--- config.mk ---
export PLATFORM = asap7
export DESIGN_NAME = uart_rx_fifo
export DESIGN_NICKNAME = d
export VERILOG_FILES = /design/src/rtl/uart_rx_fifo.sv
export SDC_FILE = /design/constraint.sdc
export NUM_CORES = 1
export LEC_CHECK = 0
export ABC_AREA = 1
export ABC_CLOCK_PERIOD_IN_PS = 490
export BUFFER_PORTS_ARGS = -buffer_cell BUFx4_ASAP7_75t_R
export CORE_AREA = 2 2 18.6 18.8
export CORNER = TC
export DETAILED_ROUTE_END_ITERATION = 7
export DIE_AREA = 0 0 20.6 20.8
export PLACE_DENSITY = 0.88
export SKIP_LAST_GASP = 1
export SLEW_MARGIN = 25
export SYNTH_ARGS = -nofsm -noshare
export SYNTH_HDL_FRONTEND = slang
export SYNTH_SLANG_ARGS = --single-unit
--- constraint.sdc ---
# times in ps, capacitances in fF
create_clock -name clk -period 490 [get_ports clk]
set_input_delay 49 -clock clk [delete_from_list [all_inputs] [get_ports clk]]
set_output_delay 49 -clock clk [all_outputs]
set_load 2 [all_outputs]
--- src/rtl/uart_rx_fifo.sv ---
// uart_rx_fifo: receive-side byte buffer for uart_ip.
// Captures every completed receiver byte with its parity-error flag in a
// first-word-fall-through FIFO and reports level, threshold, overrun and
// character-timeout status to the register interface.
//
// Handshake: the receiver side has no back-pressure. recv_valid is a
// one-cycle strobe and the byte is accepted at that edge unless the FIFO is
// full with no pop in the same cycle, in which case the byte is dropped and
// ovr is set. On the read side, rd_data/rd_perr are valid whenever
// empty=0 and rd_en is the pop strobe; rd_en while empty is ignored.
module uart_rx_fifo #(
    parameter int DEPTH = 16,
    parameter int DW    = 8,
    parameter int LW    = $clog2(DEPTH + 1)
) (
    input  logic          clk,
    input  logic          arst,
    input  logic          recv_valid,
    input  logic [DW-1:0] recv_data,
    input  logic          recv_perr,
    input  logic          rd_en,
    output logic [DW-1:0] rd_data,
    output logic          rd_perr,
    output logic          empty,
    output logic          full,
    output logic [LW-1:0] level,
    input  logic [LW-1:0] thresh,
    output logic          thresh_hit,
    output logic          ovr,
    input  logic          ovr_clr,
    input  logic [23:0]   tmo_cycles,
    output logic          tmo
);

    localparam int PW = $clog2(DEPTH);

    // Storage: entry = {perr, data}; contents are intentionally not reset.
    logic [DW:0]     mem_q [DEPTH];
    logic [DW:0]     head;

    logic [PW-1:0]   wr_ptr_q, wr_ptr_d;
    logic [PW-1:0]   rd_ptr_q, rd_ptr_d;
    logic [LW-1:0]   level_q, level_d;
    logic            ovr_q, ovr_d;
    logic [23:0]     tmo_cnt_q, tmo_cnt_d;
    logic            tmo_q, tmo_d;

    logic            push;
    logic            pop;
    logic            overflow;

    // Status is derived only from the registered level.
    assign empty      = (level_q == '0);
    assign full       = (level_q == LW'(DEPTH));
    assign level      = level_q;
    assign thresh_hit = (level_q >= thresh);
    assign ovr        = ovr_q;
    assign tmo        = tmo_q;

    // A pop into an empty FIFO is ignored; a full FIFO still accepts a byte
    // when the same cycle also pops, so that case never overruns.
    assign pop      = rd_en & ~empty;
    assign push     = recv_valid & (~full | rd_en);
    assign overflow = recv_valid & full & ~rd_en;

    // Fall-through read: head entry depends only on the registered read pointer.
    assign head    = mem_q[rd_ptr_q];
    assign rd_data = head[DW-1:0];
    assign rd_perr = head[DW];

    // Write accepted bytes into the array at the write pointer.
    always_ff @(posedge clk) begin
        if (push) begin
            mem_q[wr_ptr_q] <= {recv_perr, recv_data};
        end
    end

    // Next-state for pointers, level and the sticky overrun flag.
    always_comb begin
        wr_ptr_d = wr_ptr_q;
        rd_ptr_d = rd_ptr_q;
        level_d  = level_q;
        ovr_d    = ovr_q;
        if (push) begin
            wr_ptr_d = wr_ptr_q + PW'(1);
        end
        if (pop) begin
            rd_ptr_d = rd_ptr_q + PW'(1);
        end
        case ({push, pop})
            2'b10:   level_d = level_q + LW'(1);
            2'b01:   level_d = level_q - LW'(1);
            default: level_d = level_q;
        endcase
        // Overflow and clear in the same cycle: the new overflow wins.
        if (overflow) begin
            ovr_d = 1'b1;
        end else if (ovr_clr) begin
            ovr_d = 1'b0;
        end
    end

    // Next-state for the character-timeout counter and sticky tmo flag.
    always_comb begin
        tmo_cnt_d = tmo_cnt_q;
        tmo_d     = tmo_q;
        if (push || pop || empty || (tmo_cycles == 24'd0)) begin
            tmo_cnt_d = 24'd0;
        end else if (tmo_cnt_q >= tmo_cycles) begin
            // Saturate; also pulls the count down if tmo_cycles was lowered.
            tmo_cnt_d = tmo_cycles;
        end else begin
            tmo_cnt_d = tmo_cnt_q + 24'd1;
        end
        // Comparing with >= makes a lowered tmo_cycles fire on the next edge.
        if (pop || empty) begin
            tmo_d = 1'b0;
        end else if (!push && (tmo_cycles != 24'd0) &&
                     (tmo_cnt_q >= tmo_cycles - 24'd1)) begin
            tmo_d = 1'b1;
        end
    end

    // State registers; asynchronous reset clears everything except memory.
    always_ff @(posedge clk or posedge arst) begin
        if (arst) begin
            wr_ptr_q  <= '0;
            rd_ptr_q  <= '0;
            level_q   <= '0;
            ovr_q     <= 1'b0;
            tmo_cnt_q <= 24'd0;
            tmo_q     <= 1'b0;
        end else begin
            wr_ptr_q  <= wr_ptr_d;
            rd_ptr_q  <= rd_ptr_d;
            level_q   <= level_d;
            ovr_q     <= ovr_d;
            tmo_cnt_q <= tmo_cnt_d;
            tmo_q     <= tmo_d;
        end
    end

endmodule

# After elaboration in Yosys (flattened, before gate mapping)
# Memory sizes are Yosys's and may differ from the RTL's.
# Index checks and enable logic that the tools add are counted.
word_totals:
  ramBits: 144
  word_cells: 49
  register_bits: 39
  mem_count: 1
mem_list:
  columns: ["name", "depth", "word_bits", "rd", "rd_ports_with_merged_regs", "wr", "line", "text"]
  rows:
  - ["mem_q", 16, 9, 1, 0, 1, "38", "logic [DW:0] mem_q [DEPTH];"]
op_classes:
  bitwise_logic: 8
  reduce_logical: 13
  n_addsub: 6
  eq_ne: 3
  magnitude_cmp: 3
  n_mux: 9
ops:
  columns: ["cell", "count"]
  rows:
  - ["$ge 24x24->1", 2]
  - ["$mux 24", 2]
  - ["$add 24x1->24 const B", 1]
  - ["$logic_not 24->1", 1]
  - ["$reduce_bool 24->1", 1]
  - ["$sub 24x1->24 const B", 1]
  - ["$pmux 5 s2", 1]
  - ["$add 4x1->4 const B", 2]
  - ["$mux 1", 6]
  - ["$reduce_bool 2->1", 3]
  - ["$add 5x1->5 const B", 1]
  - ["$eq 5x5->1 const B", 1]
  - ["$ge 5x5->1", 1]
  - ["$logic_not 5->1", 1]
  - ["$sub 5x1->5 const B", 1]
  - ["$and 1x1->1", 4]
  - ["$logic_or 1x1->1", 4]
  - ["$not 1->1", 3]
  - ["$eq 2x1->1 const B", 1]
  - ["$eq 2x2->1 const B", 1]
  - ["$logic_and 1x1->1", 2]
  - ["$logic_not 1->1", 1]
  - ["$or 1x1->1", 1]

# Longest topological paths before layout
# Gate-level depths: netlist of run 1.
logic_depth:
  ltp_word: 9
  depth_mapped: 17
  mapped_depth_nobuf: 17

# Least setup slack after synthesis of run 1
# No wires, ideal clock.
synth_path:
  path_type: "register to register"
  from: "register level_q[3] (netlist: level[3])"
  to: "register level_q[3] (netlist: level[3])"
  period_less_slack_ps: 388.9
  path_slack_ps: 101.1
  path_stages_with_launch: 12
  arrival_time_ps: 370.0
  cell_sequence: "DFFASRHQNx1 > AND2x2 > AND3x1 > AND2x2 > NOR2x1 > AND2x2 > FAx1 > INVx1 > FAx1 > OA21x2 > AO21x1 > XOR2x2"
synth_via:
  elab_cells_between_ends: 13
  classes_between: "add/sub: 2; eq/ne: 3; mux: 1; bitwise: 5; reduce/logical: 2"
synth_lines:
  columns: ["item", "line", "text"]
  rows:
  - ["start: declaration", "43", "logic [LW-1:0] level_q, level_d;"]
  - ["start signal: assignment", "136", "level_q <= level_d;"]
  - ["$logic_not 5->1 *", "53", "assign empty = (level_q == '0);"]
  - ["named net empty", "24", "output logic empty,"]
  - ["$not 1->1 *", "62", "assign pop = rd_en & ~empty;"]
  - ["$and 1x1->1 *", "62", null]
  - ["$eq 2x1->1 or $eq 2x2->1 (tied branches)", "90", "case ({push, pop})"]
  - ["$pmux 5 s2 or $reduce_bool 2->1 (tied branches)", null, null]
# Mark *: on every way through the listed nets, which the timed path passes. The rest lies on a longest branch.
# A chain may end at the register's enable or synchronous reset.

# Final worst setup path of run 1
layout_path:
  from: "register rd_ptr_q[0]"
  to: "output port rd_data[3]"
layout_via:
  elab_chain_len: 1
layout_lines:
  columns: ["item", "line", "text"]
  rows:
  - ["start: declaration", "42", "logic [PW-1:0] rd_ptr_q, rd_ptr_d;"]
  - ["start signal: assignment", "135", "rd_ptr_q <= rd_ptr_d;"]
  - ["$mem_v2 16x9", null, null]
  - ["end: declaration", "22", "output logic [DW-1:0] rd_data,"]
# No other way between the ends.

==> results of run 1 <==
## Yosys cell counts
cell,instances,share of area (%)
OAI22x1,3,0.27
AND2x4,2,0.18
FAx1,2,0.25
NAND2x1,121,6.5
AOI21x1,99,7.1
AO22x1,2,0.16
MAJx2,4,0.32
INVx2,4,0.14
AOI211x1,1,0.11
DFFASRHQNx1,39,9.1
AO221x1,2,0.18
DFFHQNx1,144,26
NOR2x2,10,0.90
INVx8,1,0.090
AOI22x1,6,0.54
BUFx12f,2,0.32
OA211x2,1,0.072
AND2x2,32,1.7
OA21x2,92,5.8
AND3x1,22,1.2
NOR3x1,4,0.40
BUFx3,8,0.43
INVx4,1,0.054
OR4x1,4,0.25
AND4x1,3,0.19
OR3x1,28,1.5
OAI21x1,38,2.7
NAND3x2,1,0.18
NAND2x2,15,1.4
AND3x2,1,0.063
AO21x1,205,11
TIEHIx1,1,0.027
BUFx6f,1,0.090
BUFx2,63,2.8
XNOR2x2,1,0.099
AOI221x1,1,0.13
XOR2x2,47,4.7
AO32x1,9,0.65
INVx1,86,2.3
NOR2x1,141,7.6
NAND3x1,18,1.8
BUFx4f,4,0.29
OR2x2,2,0.11
## layout make-up
cell class              instances  share of cell area [%]
clock buffers                  18                    2.14
clock inverters                14                    2.44
inverters                      92                    2.39
multi-input cells             917                    53.0
flip-flops and latches        183                    31.9
well taps                     122                    2.00
tie cells                      39                   0.960
repair buffers                 90                    5.13
## through the flow
stage               worst slack, ps  total power, mW  instance area (um^2)  instances
detailed placement             75.8             2.02                   168       1426
floorplan                       101             1.87                   163       1309
global route                   13.4             2.52                   178       1475
global placement               79.7             2.01                   168       1426
finish                         21.5             2.44                   178       1475
CTS                            11.8             2.42                   177       1472
## final timing paths
kind / start / end / slack (ps)
setup / recovery: rd_ptr_q[0] / rd_data[3] / 22
hold / removal: tmo_cycles[3] / tmo_cnt_q[3] / 2
setup reg to reg: tmo_cnt_q[0] / tmo_cnt_q[23] / 71
hold reg to reg: mem_q[7][3] / mem_q[7][3] / 65
max in group asynchronous: arst / tmo_cnt_q[13] / 441
min in group asynchronous: arst / level[0] / 5
## power by group
| group | internal (mW) | switching [mW] | leakage, nW |
|---|---|---|---|
| logic | 0.581 | 0.524 | 89.8 |
| registers | 0.775 | 0.156 | 38.8 |
| clock network | 0.192 | 0.213 | 8.62 |
| total | 1.55 | 0.893 | 137 |
## state kept, by name, summed over array words and instances, names as in the netlist
| name | cells |
|---|---|
| rd_ptr_q | 4 |
| wr_ptr_q | 4 |
| tmo | 1 |
| ovr | 1 |
| tmo_cnt_q | 24 |
| level | 5 |
| mem_q | 144 |
## cell families (layout without fill, tap and decap cells)
kind of cell / count (synthesis) / after routing / synth area share (%)
AO/OA/AOI/OAI: 459 / 459 / 28.9
XOR/XNOR: 48 / 48 / 4.76
adder cells (fa/ha/maj): 6 / 6 / 0.577
AND/OR/NAND/NOR: 404 / 404 / 24.0
other: 1 / 39 / 0.0271
flip-flops: 183 / 183 / 35.1
buffers and inverters: 170 / 214 / 6.59
## critical path, cell delays in order, from the launching register on
cell and delay, ps:
DFFASRHQNx1 69, BUFx3 35, BUFx16f 29, BUFx16f 32, AO21x1 28, AO21x1 23, NAND2x1 14, OA21x2 24
AO32x1 29, BUFx4 28
## layout by cell type (no fill, tap or decap), types with 32 or more instances in the layout
| master | Yosys | final |
|---|---|---|
| NAND2x1 | 121 | 121 |
| NOR2x1 | 141 | 141 |
| DFFHQNx1 | 144 | 144 |
| OA21x2 | 92 | 92 |
| DFFASRHQNx1 | 39 | 39 |
| XOR2x2 | 47 | 47 |
| AO21x1 | 205 | 205 |
| AND2x2 | 32 | 32 |
| OAI21x1 | 38 | 38 |
| INVx1 | 86 | 85 |
| BUFx4 | 0 | 62 |
| AOI21x1 | 99 | 99 |
| TIEHIx1 | 1 | 39 |
## repair_timing
action                    CTS  global route
hold buffers               14             1
setup buffers               0             0
hold endpoints to repair   12             1
## layer usage
metal | GRT usage [%] | up-vias
M4 | 1.73 | 65
M1 | - | 4335
M7 | 0 | -
M6 | 0 | 0
M2 | 20.6 | 6206
M5 | 1.66 | 0
M3 | 19.1 | 626
==> results.ini, run 1 <==
[status]
status = completed

[routing]
ant_nets = 0
first_pass_iters = 4
routed_wl_um = 3170
wire_per_inst_um = 2.15
drt_iter0_markers = 198
vias_per_cell = 7.61
vias = 11232
m4_length_um = 308
wl_m3_um = 1630
drc_errors = 0
top_layer = M5
wl_m2_um = 1170

[timing]
tightestPinTransition_ps = 181
post-route-min-period_ps = 468
hold_viol_final = 0
period_share_pct = 95.6
fin_skew_ps = 6.51
setup_violations = 0
slew_headroom_pct = 43.4
tns_ps = 0
whs_ps = 2.16
drv_slew = 0
rsz0062_at_grt = no
clock.fmax_ghz = 2.13

[die]
fp.dieW_um = 20.6
initial_core_util_pct = 59.4
row_count = 61
die_area_um2 = 428
io_pins = 62
dieHeight_um = 20.8
core_area_um2 = 272

[clocking]
clockBufferDepth = 2
cts_root_buffer = BUFx4
cts_buffers = 17
clock-sinks = 183
clock_latency_ps = 87
clk_pin_slew_ps = 20
cts_tree = done
cts_resized = 0
htreeDepth = 4

[placement]
place_congestion = 0.575
hpwl_um = 2180
io_buffer_count = 61

[layout]
seqCellArea_um2 = 56.8
drive_above_1_share_pct = 24.9
multiInputGateArea_um2 = 94.2
fill_cells = 1239
diodes = 0
area_delta_synth_final_pct = 9.95
layout.nets = 1385
finish.utilization_pct = 65.3

[pwr]
leakagePower_nw = 137
power_density_nw_per_um2 = 13700
irDropWorstVdd_mv = 7.84

[logic_synthesis]
synth-seq-cells = 183
ys_warn_count = 1
synth_area_per_cell_um2 = 0.127
ys_seq_area_share_pct = 35.1
ys_types = 43
syn_inst = 1271
syn_area_um2 = 162

[hold_path]
whs_path_depth = 3
hold_class = in -> reg

[setup_path]
r2r_cells = 15
cp_data_arrival_time_ps = 419
critPathMaxFanout = 36
critPathKind = reg -> out
end_kind = primary output
startpoint_type = flop
worstPathRequired_ps = 441

[global_routing]
grt.total_usage_pct = 8.92
grt_pass1_vias = 10342
grt_max_degree = 73
grt_pass1_wl_um = 5130
overflow = 0

[job]
maxCapViolations = 0

Note: power is estimated with default switching activity, not from simulation.
==> run 2: changes to the inputs <==
--- a/config.mk
+++ b/config.mk
@@ -14,2 +14,3 @@
 export DIE_AREA = 0 0 20.6 20.8
+export MAX_ROUTING_LAYER = M5
 export PLACE_DENSITY = 0.88
==> constraint.sdc (replaced) <==
# times in ps, capacitances in fF
create_clock -name clk -period 490 [get_ports clk]
set_input_delay 73.5 -clock clk [delete_from_list [all_inputs] [get_ports clk]]
set_output_delay 73.5 -clock clk [all_outputs]
set_load 2 [all_outputs]
==> results.ini, run 2 (synthesis results as in run 1) <==
[status]
status = completed

[global_routing]
grt.total_usage_pct = 11.6  ; +2.7 points
overflow = 0  ; unchanged
grt_pass1_wl_um = 5090  ; -0.82%
grt_pass1_vias = 10189  ; -1.5%
grt_max_degree = 73  ; unchanged

[job]
maxCapViolations = 0  ; unchanged

[clocking]
cts_tree = done
clockBufferDepth = 2  ; unchanged
clock-sinks = 183  ; unchanged
htreeDepth = 4  ; unchanged
cts_buffers = 17  ; unchanged
cts_setup_buffers = 0  ; unchanged
cts_root_buffer = BUFx4
clock_latency_ps = 87  ; about the same
clk_pin_slew_ps = 21  ; about the same

[layout]
final_common_cell = AO21x1
drive_above_1_share_pct = 23.9  ; -1.0 points
multiInputGateArea_um2 = 94.2  ; unchanged
design_area_um2 = 176  ; -0.96%
area_delta_synth_final_pct = 8.89
largest_register_ffs = 144  ; unchanged
fill_cells = 1258  ; +1.5%
finish.utilization_pct = 64.7  ; -0.63 points
top_register = mem_q
layout_common_cells = AO21x1, DFFHQNx1, NOR2x1
seqCellArea_um2 = 56.8  ; unchanged
diodes = 0  ; unchanged
layout.nets = 1367  ; -1.3%

[setup_path]
critPathKind = reg -> out
critPathMaxFanout = 37  ; +2.8%
startpoint_type = flop
cp_data_arrival_time_ps = 399  ; -20 ps
worstPathRequired_ps = 417  ; -25 ps
end_kind = primary output

[pwr]
irDropWorstVdd_mv = 7.17  ; -8.5%
power_density_nw_per_um2 = 13700  ; about the same
leakagePower_nw = 135  ; -1.7%
power_mw = 2.42  ; -1.0%

[die]
fp.dieW_um = 20.6  ; unchanged
core_area_um2 = 272  ; unchanged
die_area_um2 = 428  ; unchanged
initial_core_util_pct = 59.4  ; unchanged
row_count = 61  ; unchanged
io_pins = 62  ; unchanged
dieHeight_um = 20.8  ; unchanged

[timing]
fin_skew_ps = 6.00  ; -0.518 ps
setup_violations = 0  ; unchanged
post-route-min-period_ps = 473  ; +4.24 ps
slew_headroom_pct = 44.2  ; +0.80 points
worst_slack_ps = 17.3  ; -4.24 ps
tns_ps = 0  ; unchanged
rsz0062_at_grt = no
period_share_pct = 96.5  ; +0.86 points
drv_slew = 0  ; unchanged
hold_viol_final = 0  ; unchanged
tightestPinTransition_ps = 178  ; -2.55 ps
clock.fmax_ghz = 2.12  ; -0.90%

[placement]
dpl_cell_area_um2 = 168  ; -0.14%
place_congestion = 0.639  ; +11%
place_ws_ps = 56.0  ; -19.8 ps
hpwl_um = 2220  ; +2.0%
io_buffer_count = 61  ; unchanged

[routing]
ant_nets = 0  ; unchanged
first_pass_iters = 4  ; unchanged
vias_per_cell = 7.60  ; -0.22%
vias = 11070  ; -1.4%
drt_iter0_markers = 243  ; +23%
wire_per_inst_um = 2.19  ; +2.1%
routed_wl_um = 3190  ; +0.82%
drc_errors = 0  ; unchanged

[hold_path]
hold_class = in -> reg

-- run 2: cell types whose count changed in the layout (fill, tap and decap cells not counted), sizes merged --
cell	delta
BUF	-19
INV	-1
CKINVDC	+2
-- run 2: path summary, 6_finish.rpt --
check	start	endpoint	slack (ps)	depth (start not counted)
hold / removal	tmo_cycles[20]	tmo_cnt_q[20]	17	3
hold reg to reg	ovr	ovr	63	1
min in group asynchronous	arst	level[1]	31	2
max in group asynchronous	arst	tmo_cnt_q[11]	345	3
setup reg to reg	tmo_cnt_q[0]	tmo_cnt_q[23]	74	15
setup / recovery	rd_ptr_q[0]	rd_data[0]	17	8
-- run 2: stage by stage --
step,hold WS (ps),cells
2_1_floorplan,55.7,1309
3_3_place_gp,61.3,1424
3_5_place_dp,62.9,1424
4_1_cts,0.356,1456
5_1_grt,12.6,1457
6_report,17.1,1457
-- run 2: repair_timing --
| action | in CTS | in global routing |
|---|---|---|
| endpoints found under the hold margin | 0 | 1 |
| resized for setup | 1 | 4 |
| hold buffers | 0 | 1 |
| setup endpoints to repair | 9 | 9 |
-- run 2: layout make-up --
class                           instances  share of cell area, %
Multi-Input combinational cell        917                   53.5
Sequential cell                       183                   32.3
Tap cell                              122                   2.02
Tie cell                               39                  0.969
Clock inverter                         15                   2.78
Timing Repair Buffer                   72                   4.14
Clock buffer                           17                   1.91
Inverter                               92                   2.42
-- run 2: worst max-delay path, cell delays in order (launching register included) --
cell	delay [ps]
DFFASRHQNx1	73
INVx3	37
BUFx6f	45
AO21x1	26
AO21x1	16
AND3x1	29
NOR2x1	12
AO32x1	36
BUFx4	28
-- run 2: routing by layer --
| layer | up-vias | global-route usage [%] | wire, um |
|---|---|---|---|
| M1 | 4299 | - | - |
| M2 | 6049 | 20.2 | 1170 |
| M3 | 649 | 18.8 | 1620 |
| M4 | 73 | 1.97 | 314 |
| M5 | 0 | 2.18 | 91 |
| M6 | 0 | - | 0 |
| M7 | - | - | 0 |
-- run 2: report_power, final --
| part | leakage, nW | switching (mW) | internal, mW |
|---|---|---|---|
| logic | 87.6 | 0.511 | 0.563 |
| registers | 38.8 | 0.169 | 0.775 |
| clock network | 8.46 | 0.221 | 0.177 |
